===== config.mk =====
export PLATFORM = ihp-sg13g2
export DESIGN_NAME = sobel_frame_writer
export DESIGN_NICKNAME = d
export VERILOG_FILES = /design/src/rtl/sobel_pkg.sv /design/src/rtl/sobel_sync_fifo.sv /design/src/rtl/sobel_frame_writer.sv
export SDC_FILE = /design/constraint.sdc
export NUM_CORES = 1
export LEC_CHECK = 0
export ABC_CLOCK_PERIOD_IN_PS = 2320
export BUFFER_PORTS_ARGS = -buffer_cell sg13g2_buf_2
export CAP_MARGIN = 20
export CORE_ASPECT_RATIO = 1.4
export CORE_MARGIN = 20
export CORE_UTILIZATION = 25
export DETAILED_ROUTE_END_ITERATION = 12
export GPL_ROUTABILITY_DRIVEN = 1
export GPL_TIMING_DRIVEN = 0
export HOLD_SLACK_MARGIN = 0.02
export PLACE_DENSITY = 0.46
export SYNTH_ARGS = -nofsm -noshare
export SYNTH_HDL_FRONTEND = slang
export SYNTH_SLANG_ARGS = --single-unit

===== constraint.sdc =====
create_clock -name clk -period 2.32 [get_ports clk]
set_input_delay 0.348 -clock clk [delete_from_list [all_inputs] [get_ports clk]]
set_output_delay 0.348 -clock clk [all_outputs]
set_load 0.005 [all_outputs]

===== src/rtl/sobel_pkg.sv =====
// -----------------------------------------------------------------------------
// sobel_pkg
// Shared definitions for the Sobel pipeline blocks.
//   - wr_state_t : frame-writer FSM state encoding (IDLE, WRITE, DONE)
//   - PIX_MAX    : largest value representable in an 8-bit output pixel
//   - DEF_ROWS / DEF_COLS : default frame geometry, shared with the
//                           line-buffer block so both ends agree on size
//   - interior_count() : number of pixels the 3x3 window can produce
// -----------------------------------------------------------------------------
package sobel_pkg;

   typedef enum logic [1:0] {
      ST_IDLE  = 2'd0,
      ST_WRITE = 2'd1,
      ST_DONE  = 2'd2
   } wr_state_t;

   localparam int PIX_MAX  = 255;
   localparam int DEF_ROWS = 5;
   localparam int DEF_COLS = 6;

   // Pixels that are not on the 1-pixel border of a rows x cols frame.
   function automatic int interior_count(input int rows, input int cols);
      return (rows - 2) * (cols - 2);
   endfunction

endpackage


===== src/rtl/sobel_sync_fifo.sv =====
// -----------------------------------------------------------------------------
// sobel_sync_fifo
// Single-clock FIFO with a register-array memory and read/write pointers.
// dout always shows the entry at the head, so a pop consumes the value that
// is visible in the same cycle.
//
// Ports:
//   clk   in   system clock, rising edge
//   rst   in   asynchronous active-low reset (empties the FIFO)
//   clr   in   synchronous flush, returns the FIFO to empty
//   push  in   write din (ignored while full)
//   pop   in   consume head entry (ignored while empty)
//   din   in   WIDTH write data
//   dout  out  WIDTH head entry
//   full  out  DEPTH entries stored
//   empty out  no entries stored
// -----------------------------------------------------------------------------
module sobel_sync_fifo #(
   parameter int DEPTH = 16,
   parameter int WIDTH = 8
) (
   input  logic             clk,
   input  logic             rst,
   input  logic             clr,
   input  logic             push,
   input  logic             pop,
   input  logic [WIDTH-1:0] din,
   output logic [WIDTH-1:0] dout,
   output logic             full,
   output logic             empty
);

   localparam int PW = $clog2(DEPTH);

   logic [WIDTH-1:0] r_mem [DEPTH];
   logic [PW-1:0]    r_wr_ptr;
   logic [PW-1:0]    r_rd_ptr;
   logic [PW:0]      r_count;

   logic w_do_push;
   logic w_do_pop;

   assign w_do_push = push && !full;
   assign w_do_pop  = pop && !empty;

   assign full  = (r_count == (PW+1)'(DEPTH));
   assign empty = (r_count == '0);
   assign dout  = r_mem[r_rd_ptr];

   // Storage carries no reset so it can map onto distributed RAM.
   always_ff @(posedge clk) begin
      if (w_do_push) begin
         r_mem[r_wr_ptr] <= din;
      end
   end

   // DEPTH is a power of two, so the pointers wrap naturally.
   always_ff @(posedge clk or negedge rst) begin
      if (!rst) begin
         r_wr_ptr <= '0;
         r_rd_ptr <= '0;
         r_count  <= '0;
      end else if (clr) begin
         r_wr_ptr <= '0;
         r_rd_ptr <= '0;
         r_count  <= '0;
      end else begin
         if (w_do_push) begin
            r_wr_ptr <= r_wr_ptr + 1'b1;
         end
         if (w_do_pop) begin
            r_rd_ptr <= r_rd_ptr + 1'b1;
         end
         if (w_do_push && !w_do_pop) begin
            r_count <= r_count + 1'b1;
         end else if (!w_do_push && w_do_pop) begin
            r_count <= r_count - 1'b1;
         end
      end
   end

endmodule


===== src/rtl/sobel_frame_writer.sv =====
// -----------------------------------------------------------------------------
// sobel_frame_writer
// Sink of the Sobel result stream. Interior results are buffered in a small
// FIFO and written to frame RAM in raster order; border pixels, which the
// 3x3 window cannot produce, are written as 0 in between.
//
// Ports:
//   clk          in   system clock, rising edge
//   rst          in   asynchronous active-low reset
//   done_i       in   result-valid strobe, pixel_i sampled when high
//   pixel_i      in   MW unsigned gradient magnitude
//   mem_we_o     out  frame RAM write enable
//   mem_addr_o   out  AW frame RAM write address (row*COLS+col)
//   mem_data_o   out  8-bit saturated write data
//   busy_o       out  high from frame start until frame_done_o
//   frame_done_o out  one-cycle pulse after the last write of a frame
//   overflow_o   out  sticky: a pixel was dropped (cleared only by reset)
// -----------------------------------------------------------------------------
module sobel_frame_writer
   import sobel_pkg::*;
#(
   parameter int ROWS  = DEF_ROWS,
   parameter int COLS  = DEF_COLS,
   parameter int MW    = 11,
   parameter int DEPTH = 16,
   parameter int AW    = $clog2(ROWS*COLS)
) (
   input  logic          clk,
   input  logic          rst,
   input  logic          done_i,
   input  logic [MW-1:0] pixel_i,
   output logic          mem_we_o,
   output logic [AW-1:0] mem_addr_o,
   output logic [7:0]    mem_data_o,
   output logic          busy_o,
   output logic          frame_done_o,
   output logic          overflow_o
);

   localparam int RW   = $clog2(ROWS);
   localparam int CW   = $clog2(COLS);
   localparam int NINT = interior_count(ROWS, COLS);
   localparam int NW   = $clog2(NINT + 1);

   localparam logic [RW-1:0] LAST_ROW  = RW'(ROWS - 1);
   localparam logic [CW-1:0] LAST_COL  = CW'(COLS - 1);
   localparam logic [AW-1:0] LAST_ADDR = AW'(ROWS*COLS - 1);
   localparam logic [NW-1:0] NINT_C    = NW'(NINT);

   wr_state_t     r_state;
   logic [RW-1:0] r_row;
   logic [CW-1:0] r_col;
   logic [AW-1:0] r_addr;
   logic [NW-1:0] r_acc_cnt;

   logic       w_border;
   logic       w_full;
   logic       w_empty;
   logic [7:0] w_fifo_dout;
   logic [7:0] w_sat;
   logic       w_active;
   logic       w_accept_ok;
   logic       w_push;
   logic       w_drop_err;
   logic       w_pop;
   logic       w_clr;

   assign w_border = (r_row == '0) || (r_row == LAST_ROW) ||
                     (r_col == '0) || (r_col == LAST_COL);

   // Saturate before buffering so the FIFO only has to hold 8 bits.
   assign w_sat = (pixel_i > MW'(PIX_MAX)) ? 8'(PIX_MAX) : pixel_i[7:0];

   // Input is only taken while a frame can still absorb it; in DONE the
   // frame is complete and stray pixels are silently discarded.
   assign w_active    = (r_state != ST_DONE);
   assign w_accept_ok = !w_full && (r_acc_cnt < NINT_C);
   assign w_push      = done_i && w_active && w_accept_ok;
   assign w_drop_err  = done_i && w_active && !w_accept_ok;

   assign w_pop = (r_state == ST_WRITE) && !w_border && !w_empty;
   assign w_clr = (r_state == ST_DONE);

   sobel_sync_fifo #(
      .DEPTH (DEPTH),
      .WIDTH (8)
   ) u_fifo (
      .clk   (clk),
      .rst   (rst),
      .clr   (w_clr),
      .push  (w_push),
      .pop   (w_pop),
      .din   (w_sat),
      .dout  (w_fifo_dout),
      .full  (w_full),
      .empty (w_empty)
   );

   always_ff @(posedge clk or negedge rst) begin
      if (!rst) begin
         r_state      <= ST_IDLE;
         r_row        <= '0;
         r_col        <= '0;
         r_addr       <= '0;
         r_acc_cnt    <= '0;
         mem_we_o     <= 1'b0;
         mem_addr_o   <= '0;
         mem_data_o   <= '0;
         busy_o       <= 1'b0;
         frame_done_o <= 1'b0;
         overflow_o   <= 1'b0;
      end else begin
         mem_we_o     <= 1'b0;
         frame_done_o <= 1'b0;

         if (w_push) begin
            r_acc_cnt <= r_acc_cnt + 1'b1;
         end
         if (w_drop_err) begin
            overflow_o <= 1'b1;
         end

         case (r_state)
            ST_IDLE: begin
               // The starting pixel itself is pushed by w_push above.
               if (done_i) begin
                  r_state <= ST_WRITE;
                  busy_o  <= 1'b1;
               end
            end

            ST_WRITE: begin
               // Interior position with nothing buffered: stall, holding
               // position and the last presented address.
               if (w_border || !w_empty) begin
                  mem_we_o   <= 1'b1;
                  mem_addr_o <= r_addr;
                  mem_data_o <= w_border ? 8'd0 : w_fifo_dout;
                  r_addr     <= r_addr + 1'b1;
                  if (r_col == LAST_COL) begin
                     r_col <= '0;
                     r_row <= r_row + 1'b1;
                  end else begin
                     r_col <= r_col + 1'b1;
                  end
                  if (r_addr == LAST_ADDR) begin
                     r_state <= ST_DONE;
                  end
               end
            end

            ST_DONE: begin
               frame_done_o <= 1'b1;
               busy_o       <= 1'b0;
               r_row        <= '0;
               r_col        <= '0;
               r_addr       <= '0;
               r_acc_cnt    <= '0;
               r_state      <= ST_IDLE;
            end

            default: begin
               r_state <= ST_IDLE;
            end
         endcase
      end
   end

endmodule


-- Yosys cells after proc, flatten, opt, wreduce, memory -nomap -nowiden
Memories as Yosys holds them, arrays and structs flattened.
Cells that the tools add are included.
- $lt $le $gt $ge: 2
- add/subtract/negate cells: 8
- multiplexer cells: 30
- reduce and logical (&&, ||, !) cells: 35
- equality and inequality tests: 11
- operators by type and width (operator ; number):
    $mux W4 ; 6
    $mux W5 ; 4
    $mux W8 ; 2
    $add A4 B1 Y4 const B ; 3
    $mux W3 ; 4
    $pmux W3 S2 ; 2
    $gt A11 B8 Y1 const B ; 1
    $add A5 B1 Y5 const B ; 2
    $eq A5 B5 Y1 const B ; 2
    $logic_and A1 B1 Y1 ; 10
    $pmux W5 S2 ; 1
    $reduce_bool A2 Y1 ; 5
    $add A3 B1 Y3 const B ; 2
    $eq A3 B3 Y1 const B ; 2
    $logic_not A1 Y1 ; 6
    $logic_not A3 Y1 ; 2
    $mux W1 ; 6
    $mux W2 ; 3
    $ne A2 B1 Y1 const B ; 3
    $reduce_and A2 Y1 ; 3
    $reduce_and A3 Y1 ; 2
    $logic_not A5 Y1 ; 1
    $sub A5 B1 Y5 const B ; 1
    $logic_or A1 B1 Y1 ; 4
    8 further kinds ; 9
- register bits: 47
- logic and storage cells: 101
- output and inout bits: 17
- memories kept: 1
- input bits: 14
- bits in writable memories: 128
- memories (memory ; depth ; bits a word ; read ports ; clocked after memory_dff ; write ports ; RTL line ; RTL):
    u_fifo.r_mem ; 16 ; 8 ; 1 ; 0 ; 1 ; sobel_sync_fifo.sv:35 ; logic [WIDTH-1:0] r_mem [DEPTH];

-- Logic depth before layout (Yosys ltp)
Gate-level depths: netlist (run 1).
- word-level depth: 12
- mapped depth: 10
- depth with buffers taken out: 6

-- Modules after synthesis
From an unflattened synthesis (run 1), not the netlist that was laid out.
- cells, all modules: 664
- area total of the unflattened synthesis: 15732.0 µm²
- by module, submodules not included (module ; seq. area each (µm²) ; times used ; cells an instance ; area an instance (µm²)):
    sobel_sync_fifo ; 6907.4 ; 1 ; 487 ; 12732.9
    sobel_frame_writer ; 1616.6 ; 1 ; 177 ; 2999.1

-- Worst setup path after synthesis (run 1)
Ideal clock, no wire load.
- path type: input port to flip-flop
- start point: in done_i
- end point: reg r_acc_cnt[3]
- setup time: 0.117 ns
- arrival time: 1.174 ns
- stages: 7
- required time: 2.203 ns
- buffers on the path: 2
- slack: 1.029 ns
- cell sequence: inv_1 nor3_2 buf_8 buf_8 nand4_1 o21ai_1 and2_1
- cells in the longest elaborated chain, start to end: 3
- RTL lines (element ; RTL line ; RTL):
    start, declared ; sobel_frame_writer.sv:30 ; input logic done_i,
    $logic_and A1 B1 Y1 (2 in series) ; sobel_frame_writer.sv:78 ; assign w_push = done_i && w_active && w_accept_ok;
    $reduce_bool A2 Y1 (no line) ; - ;
    end signal, assigned ; sobel_frame_writer.sv:117 ; r_acc_cnt <= r_acc_cnt + 1'b1;
    end, declared ; sobel_frame_writer.sv:54 ; logic [NW-1:0] r_acc_cnt;
Every way passes these cells.
A chain may end at the register's enable or synchronous reset.

-- Worst setup path after layout (run 1)
- start point: reg r_state[0]
- end point: mem u_fifo.r_mem[0][6]
- cells in the longest elaborated chain, start to end: 6
- RTL lines (element ; RTL line ; RTL):
    start, declared ; sobel_frame_writer.sv:50 ; wr_state_t r_state;
    start signal, assigned ; sobel_frame_writer.sv:101 ; r_state <= ST_IDLE;
    start signal, assigned ; sobel_frame_writer.sv:127 ; r_state <= ST_WRITE;
    start signal, assigned ; sobel_frame_writer.sv:147 ; r_state <= ST_DONE;
    $ne A2 B2 Y1 ; sobel_frame_writer.sv:76 ; assign w_active = (r_state != ST_DONE);
    $logic_and A1 B1 Y1 (2 in series) ; sobel_frame_writer.sv:78 ;
    $logic_and A1 B1 Y1 ; sobel_sync_fifo.sv:43 ; assign w_do_push = push && !full;
    $mux W1 ; sobel_sync_fifo.sv:52 ; if (w_do_push) begin
    $mux W1 (implied by the code) ; sobel_sync_fifo.sv:53 ; r_mem[r_wr_ptr] <= din;
    end, declared ; sobel_sync_fifo.sv:35 ;
Every way passes these cells.

==> flow_summary.yaml, run 1 <==
run_status:
  status: "finished with violations"
  violations: "fanout limit"
global_route:
  grt_pass1_vias: 6857
  overflow: 0
  gr-usage-all-layers_pct: 5.70
  grt_pass1_wl_mm: 51.1
  antenna_found_initial: 0
  grt_max_degree: 17
layout:
  layout_common_cells: "dfrbpq_1 (174), nand2_1 (154), o21ai_1 (152), tiehi (128), buf_1 (85)"
  area_growth_syn_to_layout_pct: 25.9
  nets: 1071
  drive_gt1_share_pct: 12.3
  layout_commonest_cell: "dfrbpq_1"
  diodes: 0
  postLayoutCellArea_um2: 18900
  finish.utilization_pct: 32.2
synthesis:
  synth.distinct_cells: 37
  synth_seq_area_share_pct: 56.9
  avgSynthCellArea_um2: 18.8
  ys_seq_elements: 174
  synth-main-ff-cell: "dfrbpq_1"
  yosys_warnings: 1
  synth_area_um2: 15000
  postSynthCellCount: 796
pwr:
  p_int_w: 0.0106
  switching_share_pct: 24.3
  seqPwrFrac_pct: 45.9
  power_switching_w: 0.00340
  combPwrFrac_pct: 23.6
  power_w: 0.0140
  clkPwrFrac_pct: 30.5
  vdd.ir_drop.worst_uv: 8270
  power_density_nw_per_um2: 741
  p_leak_nw: 2590
sta:
  skew_ns: 0.00465
  maxSlewHeadroom_pct: 74.9
  fin_crit_sh_pct: 91.3
  setup-tns-final_ns: 0
  hold_viol_final: 0
  min_period_ns: 2.12
  worstMarginPinSlew_ns: 0.630
  finalSetupViolCount: 0
  rsz0062_at_grt: "no"
  fmax_ghz: 0.472
  drv_fanout: 1
  slew_violations: 0
clock_tree:
  cts-root-buf: "buf_16"
  hold_buffers: 0
  htreeDepth: 5
  cts_tree: "done"
  post-cts-setup-buffers: 0
  clkLatencyLatePin_ns: 0.29
  clock_path_buffers: 3
  post_cts_resize_count: 0
  clock_sinks: 174
  cts_buffers: 49
  path_clk_slew_ns: 0.02
die:
  core_area_um2: 58500
  rows: 75
  die_w_um: 247
  die_area_um2: 81400
  die_h_um: 330
  start_util_pct: 25.6
  io_pins: 31
  taps: 0
critical_path:
  cp.required_ns: 2.46
  setup.worst_path.end_class: "flip-flop"
  critPathKind: "flip-flop to flip-flop"
  crit_path_start_kind: "flip-flop"
  cp_max_fo: 8
  cp.arrival_ns: 2.26
  r2r_slack_ns: 0.20
place:
  gp_routability_congestion: 0.485
  placed_area_um2: 16600
  dp_hpwl_mm: 25.7
  io_buffers: 30
route:
  drt_drc_violations_left: 0
  viasPerCell: 6.05
  first_pass_iters: 4
  dr_total_vias: 6472
  post_drt_wl_per_cell_um: 31.7
  routed_wl_mm: 33.9
  ant_nets: 0
  drt-initial-drc-count: 312
run:
  drv_cap: 0
hold_path:
  hp-class: "flip-flop to flip-flop"
==> flip-flops by register name (all words and copies together), names as in the netlist <==
register         flops
u_fifo.r_mem       128
mem_data_o           8
mem_addr_o           5
r_addr               5
u_fifo.r_count       5
r_acc_cnt            4
u_fifo.r_rd_ptr      4
u_fifo.r_wr_ptr      4
r_col                3
r_row                2
r_state              2
busy_o               1
frame_done_o         1
mem_we_o             1
overflow_o           1
==> worst max-delay path, stage by stage, from the launching register on <==
cell and delay [ns]:
dfrbpq_1 0.18, buf_8 0.07, buf_1 0.16, nand2b_2 0.16
inv_4 0.05, nor3_2 0.28, buf_8 0.16, buf_1 0.15
nand4_1 0.16, buf_2 0.17, buf_4 0.10, buf_1 0.17
o21ai_1 0.15
==> cell usage after synthesis, types with 2 or more instances <==
| library cell | instances | share of area [%] |
|---|---|---|
| nand2_1 | 154 | 7.5 |
| xnor2_1 | 4 | 0.39 |
| inv_1 | 24 | 0.87 |
| nand3_1 | 32 | 1.9 |
| nand3b_1 | 2 | 0.17 |
| nor4_1 | 2 | 0.15 |
| nor2_1 | 28 | 1.4 |
| o21ai_1 | 152 | 9.2 |
| mux2_1 | 2 | 0.24 |
| buf_1 | 32 | 1.5 |
| buf_8 | 3 | 0.47 |
| and2_1 | 9 | 0.54 |
| a221oi_1 | 4 | 0.39 |
| mux4_1 | 32 | 8.1 |
| dfrbpq_1 | 174 | 57 |
| nand2b_1 | 4 | 0.24 |
| buf_2 | 28 | 1.7 |
| a22oi_1 | 22 | 1.6 |
| a21oi_1 | 14 | 0.85 |
| buf_4 | 14 | 1.4 |
| or2_1 | 3 | 0.18 |
| nor3_1 | 5 | 0.30 |
| xor2_1 | 5 | 0.48 |
| a21o_1 | 6 | 0.51 |
| nor2b_1 | 6 | 0.36 |
| nand4_1 | 24 | 1.7 |
==> per-stage QoR <==
step / hold slack (ns) / setup WS (ns) / cells
floorplan: 0.262 / 1.03 / 923
global placement: 0.271 / 0.422 / 953
detailed placement: 0.276 / 0.200 / 1006
CTS: 0.238 / 0.171 / 1069
global route: 0.252 / 0.00474 / 1069
finish: 0.280 / 0.201 / 1069
==> path summary, 6_finish.rpt <==
| check | end | cells past startpoint | start |
|---|---|---|---|
| min reg2reg | u_fifo.r_mem[6][3] | 2 | u_fifo.r_mem[6][3] |
| max in group asynchronous | r_row[0] | 3 | rst |
| max | u_fifo.r_mem[0][6] | 12 | r_state[0] |
| max reg2reg | u_fifo.r_mem[0][6] | 12 | r_state[0] |
| min in group asynchronous | u_fifo.r_count[4] | 2 | rst |
| min | u_fifo.r_mem[6][3] | 2 | u_fifo.r_mem[6][3] |
==> cell type report <==
| type | count | area [um2] |
|---|---|---|
| Multi-Input combinational cell | 518 | 5550 |
| Fill cell | 3828 | 39700 |
| Clock buffer | 49 | 2220 |
| Tie cell | 128 | 929 |
| Inverter | 26 | 149 |
| Timing Repair Buffer | 83 | 657 |
| Clock inverter | 14 | 76.2 |
| Sequential cell | 174 | 8520 |
| Buffer | 77 | 760 |
==> power groups by stage <==
stage	registers [W]	logic [W]	clock network, W
after floorplan	0.00629	0.00242	0
after global placement	0.00644	0.00321	0
after detailed placement	0.00645	0.00333	0
after CTS	0.00642	0.00335	0.00430
after global routing	0.00652	0.00371	0.00445
final	0.00641	0.00330	0.00426
==> cell families (layout without fill, tap and decap cells) <==
group | Yosys count | count (layout) | share of synthesized area (%)
buffers and inverters | 103 | 249 | 6.07
AOI/OAI and AO/OA | 198 | 198 | 12.5
other | 1 | 128 | 0.0484
DFF | 174 | 174 | 56.9
muxes | 34 | 34 | 8.38
xor gates and xnor gates | 9 | 9 | 0.872
and+or+nand+nor | 277 | 277 | 15.2
==> routing by layer <==
layer / global-route usage (%) / vias up / wire [um]
Metal5: 0 / - / 0
Metal4: 0 / 0 / 1210
Metal3: 8.76 / 102 / 14700
Metal2: 14.7 / 3013 / 18000
Metal1: - / 3357 / -
Note: power is estimated with default switching activity, not from simulation.
==> run 2, diff against run 1 <==
--- a/config.mk
+++ b/config.mk
@@ -5,7 +5,7 @@
 export SDC_FILE = /design/constraint.sdc
 export NUM_CORES = 1
 export LEC_CHECK = 0
-export ABC_CLOCK_PERIOD_IN_PS = 2320
+export ABC_CLOCK_PERIOD_IN_PS = 2100
 export BUFFER_PORTS_ARGS = -buffer_cell sg13g2_buf_2
 export CAP_MARGIN = 20
 export CORE_ASPECT_RATIO = 1.4
==> constraint.sdc (replaced) <==
create_clock -name clk -period 2.1 [get_ports clk]
set_input_delay 0.315 -clock clk [delete_from_list [all_inputs] [get_ports clk]]
set_output_delay 0.315 -clock clk [all_outputs]
set_load 0.005 [all_outputs]
==> flow_summary.yaml, run 2 (synthesis results as in run 1) <==
sta:
  worstMarginPinSlew_ns: 0.644
  skew_ns: 0.00595
  rsz0062_at_grt: "no"
  maxSlewHeadroom_pct: 74.3
  drv_fanout: 1
  fin_crit_sh_pct: 92.3
  slew_violations: 0
  finalSetupViolCount: 0
  hold_viol_final: 0
  min_period_ns: 1.94
  setup_slack_ns: 0.163
  fmax_ghz: 0.516
run_status:
  violations: "fanout limit"
  status: "finished with violations"
pwr:
  p_int_w: 0.0117
  power_density_nw_per_um2: 819
  switching_share_pct: 24.4
  power_switching_w: 0.00377
  power_w: 0.0155
  combPwrFrac_pct: 23.7
  clkPwrFrac_pct: 30.5
  p_leak_nw: 2590
  vdd.ir_drop.worst_uv: 9140
  seqPwrFrac_pct: 45.8
route:
  post_drt_wl_per_cell_um: 31.7
  dr_total_vias: 6498
  routed_wl_mm: 34.0
  viasPerCell: 6.07
  ant_nets: 0
  first_pass_iters: 4
  drt-initial-drc-count: 307
  drt_drc_violations_left: 0
critical_path:
  cp_max_fo: 8
  setup.worst_path.end_class: "flip-flop"
  max_stage_delay_ns: 0.18
  critPathKind: "flip-flop to flip-flop"
  critPathSlowestCell: "dfrbpq_1"
  crit_chain: "buf_8 -> buf_1 -> nand2b_2 -> inv_4 -> nor3_2 -> buf_8 -> buf_1 -> nand4_1 -> buf_2 -> buf_4 -> buf_1 -> o21ai_1"
  cp_common_cell: "buf_1"
  crit_path_start_kind: "flip-flop"
  cp.arrival_ns: 2.09
  cp.required_ns: 2.25
hold_path:
  hp-class: "input pin to flip-flop"
global_route:
  overflow: 0
  grt_pass1_wl_mm: 51.1
  antenna_found_initial: 0
  grt_max_degree: 17
  grt_pass1_vias: 6868
  gr-usage-all-layers_pct: 5.71
die:
  die_h_um: 330
  taps: 0
  start_util_pct: 25.6
  io_pins: 31
  die_w_um: 247
  die_area_um2: 81400
  rows: 75
  core_area_um2: 58500
clock_tree:
  cts_buffers: 49
  clock_path_buffers: 3
  hold_buffers: 0
  cts_tree: "done"
  clkLatencyLatePin_ns: 0.29
  path_clk_slew_ns: 0.02
  clock_sinks: 174
  htreeDepth: 5
  cts-root-buf: "buf_16"
run:
  drv_cap: 0
layout:
  layout_commonest_cell: "dfrbpq_1"
  regMostFlops: "u_fifo.r_mem"
  area_growth_syn_to_layout_pct: 26.0
  nets: 1072
  drive_gt1_share_pct: 12.6
  diodes: 0
  largest_registers: "u_fifo.r_mem (128), mem_data_o (8)"
  largest_reg_flops: 128
  layout_common_cells: "dfrbpq_1 (174), nand2_1 (154), o21ai_1 (152), tiehi (128), buf_1 (82)"
place:
  dp_hpwl_mm: 25.7
  io_buffers: 30
  gp_routability_congestion: 0.485
  pre_cts_slack_ns: -0.0195
==> run 2: area by class of cell <==
class	count	area, um2
Fill cell	3823	39600
Clock inverter	14	76.2
Clock buffer	49	2220
Timing Repair Buffer	84	670
Tie cell	128	929
Sequential cell	174	8520
Inverter	26	149
Multi-Input combinational cell	518	5550
Buffer	77	767
==> run 2: routing by layer <==
metal	wire length, um	vias to the layer above	part of all wire [%]	global-route usage, %
Metal1	-	3367	-	-
Metal5	0	-	0	0
Metal4	1030	0	3.0	0
Metal2	18200	3024	54	14.7
Metal3	14700	107	43	8.77
==> run 2: metrics by stage <==
| stage | cell area [um2] | setup TNS [ns] | utilization, % | hold WS [ns] | std cells |
|---|---|---|---|---|---|
| 6_report | 18900 | 0 | 32.3 | 0.257 | 1070 |
| 5_1_grt | 18900 | 0 | 32.3 | 0.219 | 1070 |
| 4_1_cts | 18900 | 0 | 32.3 | 0.204 | 1070 |
| 3_5_place_dp | 16600 | -0.0613 | 28.3 | 0.276 | 1006 |
| 3_3_place_gp | 16200 | 0 | 27.7 | 0.271 | 953 |
| 2_1_floorplan | 15900 | 0 | - | 0.262 | 923 |
==> run 2: worst max-delay path, delay by kind of cell, from the launching register on <==
kind                   cells  cell delay (ns)
AO/OA/AOI/OAI              1             0.12
buffers and inverters      8             1.01
flip-flops                 1             0.18
AND/OR/NAND/NOR            3             0.47
==> run 2: final timing paths <==
path	cells after the start	start	slack (ns)	end
min	3	done_i	0.26	busy_o
max in group asynchronous	3	rst	1.37	r_row[0]
min reg2reg	2	u_fifo.r_mem[6][3]	0.28	u_fifo.r_mem[6][3]
min in group asynchronous	2	rst	0.41	u_fifo.r_count[4]
max reg2reg	12	r_state[0]	0.16	u_fifo.r_mem[11][5]
max	12	r_state[0]	0.16	u_fifo.r_mem[11][5]
==> run 2: power by group through the flow <==
stage               sequential (W)  combinational [W]  clock [W]
floorplan                  0.00695            0.00267          0
global placement           0.00711            0.00354          0
detailed placement         0.00713            0.00368          0
CTS                        0.00710            0.00370    0.00475
global route               0.00720            0.00410    0.00491
finish                     0.00709            0.00366    0.00471
==> run 2: what timing repair did <==
| item | in CTS | in global routing |
|---|---|---|
| setup endpoints to repair | 30 | 9 |
| setup buffers | 1 | 0 |
| pin swaps | 1 | 0 |
| gates resized for setup | 0 | 5 |
==> run 3, diff against run 2 <==
--- a/config.mk
+++ b/config.mk
@@ -8,7 +8,6 @@
 export ABC_CLOCK_PERIOD_IN_PS = 2100
 export BUFFER_PORTS_ARGS = -buffer_cell sg13g2_buf_2
 export CAP_MARGIN = 20
-export CORE_ASPECT_RATIO = 1.4
 export CORE_MARGIN = 20
 export CORE_UTILIZATION = 25
 export DETAILED_ROUTE_END_ITERATION = 12
==> flow_summary.yaml, run 3 (synthesis results as in run 1) <==
layout:
  layout_commonest_cell: "dfrbpq_1"
  largest_registers: "u_fifo.r_mem (128), mem_data_o (8)"
  layout_common_cells: "dfrbpq_1 (174), nand2_1 (154), o21ai_1 (152), tiehi (128), buf_1 (86)"
  area_growth_syn_to_layout_pct: 21.2
  nets: 1073
  regMostFlops: "u_fifo.r_mem"
  diodes: 0
  finish.utilization_pct: 30.7
  post_layout_nonfiller_instances: 1071
  drive_gt1_share_pct: 12.3
  largest_reg_flops: 128
critical_path:
  critPathSlowestCell: "nand4_1"
  setup.worst_path.end_class: "flip-flop"
  cp.required_ns: 2.34
  max_stage_delay_ns: 0.20
  critPathKind: "flip-flop to flip-flop"
  worst_r2r_path_depth: 13
  r2r_slack_ns: 0.13
  cp_max_fo: 8
  crit_path_start_kind: "flip-flop"
  r2r-start: "r_state[0]"
  crit_chain: "buf_8 -> buf_1 -> nand2b_2 -> inv_4 -> nor3_2 -> buf_8 -> buf_1 -> nand4_1 -> buf_2 -> buf_4 -> buf_1 -> nand2_1 -> o21ai_1"
  cp_common_cell: "buf_1"
  cp.arrival_ns: 2.21
  reg2reg_to: "u_fifo.r_mem[5][7]"
global_route:
  grt_max_degree: 17
  antenna_found_initial: 0
  overflow: 0
  use_metal4_pct: 0
  gr-usage-all-layers_pct: 5.65
  metal2_usage_pct: 12.2
  grt_pass1_wl_mm: 50.5
  grt_pass1_vias: 6806
  grt-busiest-layer: "Metal2"
  metal3_usage_pct: 10.5
die:
  io_pins: 31
  die_h_um: 285
  start_util_pct: 25.4
  taps: 0
  die_area_um2: 81100
  die_w_um: 285
  core_area_um2: 59100
  rows: 64
sta:
  fmax_ghz: 0.506
  rsz0062_at_grt: "no"
  setup-tns-final_ns: 0
  skew_ns: 0.0160
  min_period_ns: 1.97
  maxSlewHeadroom_pct: 74.8
  fin_crit_sh_pct: 94.0
  worstMarginPinSlew_ns: 0.632
  finalSetupViolCount: 0
  hold_viol_final: 0
  slew_violations: 0
  drv_fanout: 1
route:
  dr_total_vias: 6367
  drt-initial-drc-count: 215
  first_pass_iters: 4
  viasPerCell: 5.94
  routed_wl_mm: 34.1
  ant_nets: 0
  drt_drc_violations_left: 0
  post_drt_wl_per_cell_um: 31.8
run_status:
  violations: "fanout limit"
  status: "finished with violations"
clock_tree:
  clkLatencyLatePin_ns: 0.38
  htreeDepth: 5
  path_clk_slew_ns: 0.03
  cts-root-buf: "buf_8"
  cts_tree: "done"
  clock_sinks: 174
  clock_path_buffers: 3
  hold_buffers: 0
  cts_buffers: 49
pwr:
  p_leak_nw: 2650
  vdd.ir_drop.worst_uv: 12300
  power_density_nw_per_um2: 780
  power_w: 0.0142
place:
  io_buffers: 30
  dp_hpwl_mm: 24.8
  dp_cells: 1007
  gp_routability_congestion: 0.477
hold_path:
  hold_depth: 3
  min_from: "done_i"
  hp-class: "input pin to flip-flop"
  min_to: "busy_o"
run:
  drv_cap: 0
==> run 3: layout make-up <==
cell class / count / area, um2
Tie cell: 128 / 929
Timing Repair Buffer: 85 / 671
Multi-Input combinational cell: 518 / 5550
Clock inverter: 14 / 76.2
Fill cell: 3922 / 40900
Sequential cell: 174 / 8520
Inverter: 26 / 149
Clock buffer: 49 / 1500
Buffer: 77 / 767
==> run 3: power breakdown <==
part	switching (W)	internal, W
Combinational	0.00195	0.00171
Clock	0.00115	0.00228
Sequential	0.000506	0.00657
Total	0.00361	0.0106
==> run 3: how the worst max path moves through the flow <==
stage	from	endpoint	slack [ns]	cells after the start
global route	r_state[0]	u_fifo.r_mem[1][6]	0.0004	12
finish	r_state[0]	u_fifo.r_mem[5][7]	0.13	13
CTS	r_state[0]	u_fifo.r_mem[15][3]	0.12	11
detailed placement	r_state[0]	u_fifo.r_mem[9][6]	-0.04	13
global placement	pixel_i[10]	u_fifo.r_mem[7][1]	0.23	6
floorplan	r_state[0]	r_acc_cnt[3]	0.82	9
==> run 3: metrics by stage <==
| stage | hold slack, ns | setup WS [ns] | instance area, um2 |
|---|---|---|---|
| after floorplan | 0.262 | 0.824 | 15900 |
| after global placement | 0.271 | 0.229 | 16200 |
| after detailed placement | 0.276 | -0.0383 | 16600 |
| after CTS | 0.158 | 0.116 | 18200 |
| after global routing | 0.177 | 0.000401 | 18200 |
| final | 0.186 | 0.125 | 18200 |
==> run 3: critical path: cells and delay by family, from the launching register on <==
kind	cells	cell delay, ns
compound gates	1	0.05
buf+inv	8	1.02
flops	1	0.19
simple gates	4	0.58
==> run 3: metal layers <==
layer / vias up / routed length [um] / share of wire, %
Metal5: - / 0 / 0
Metal4: 0 / 336 / 0.99
Metal3: 47 / 17200 / 51
Metal2: 2947 / 16500 / 48
Metal1: 3373 / - / -
==> run 3: repair_timing <==
action / in CTS / in global routing
gates resized for setup: 0 / 2
endpoints found under the setup margin: 25 / 9
pin swaps: 1 / 0
setup buffers: 1 / 0
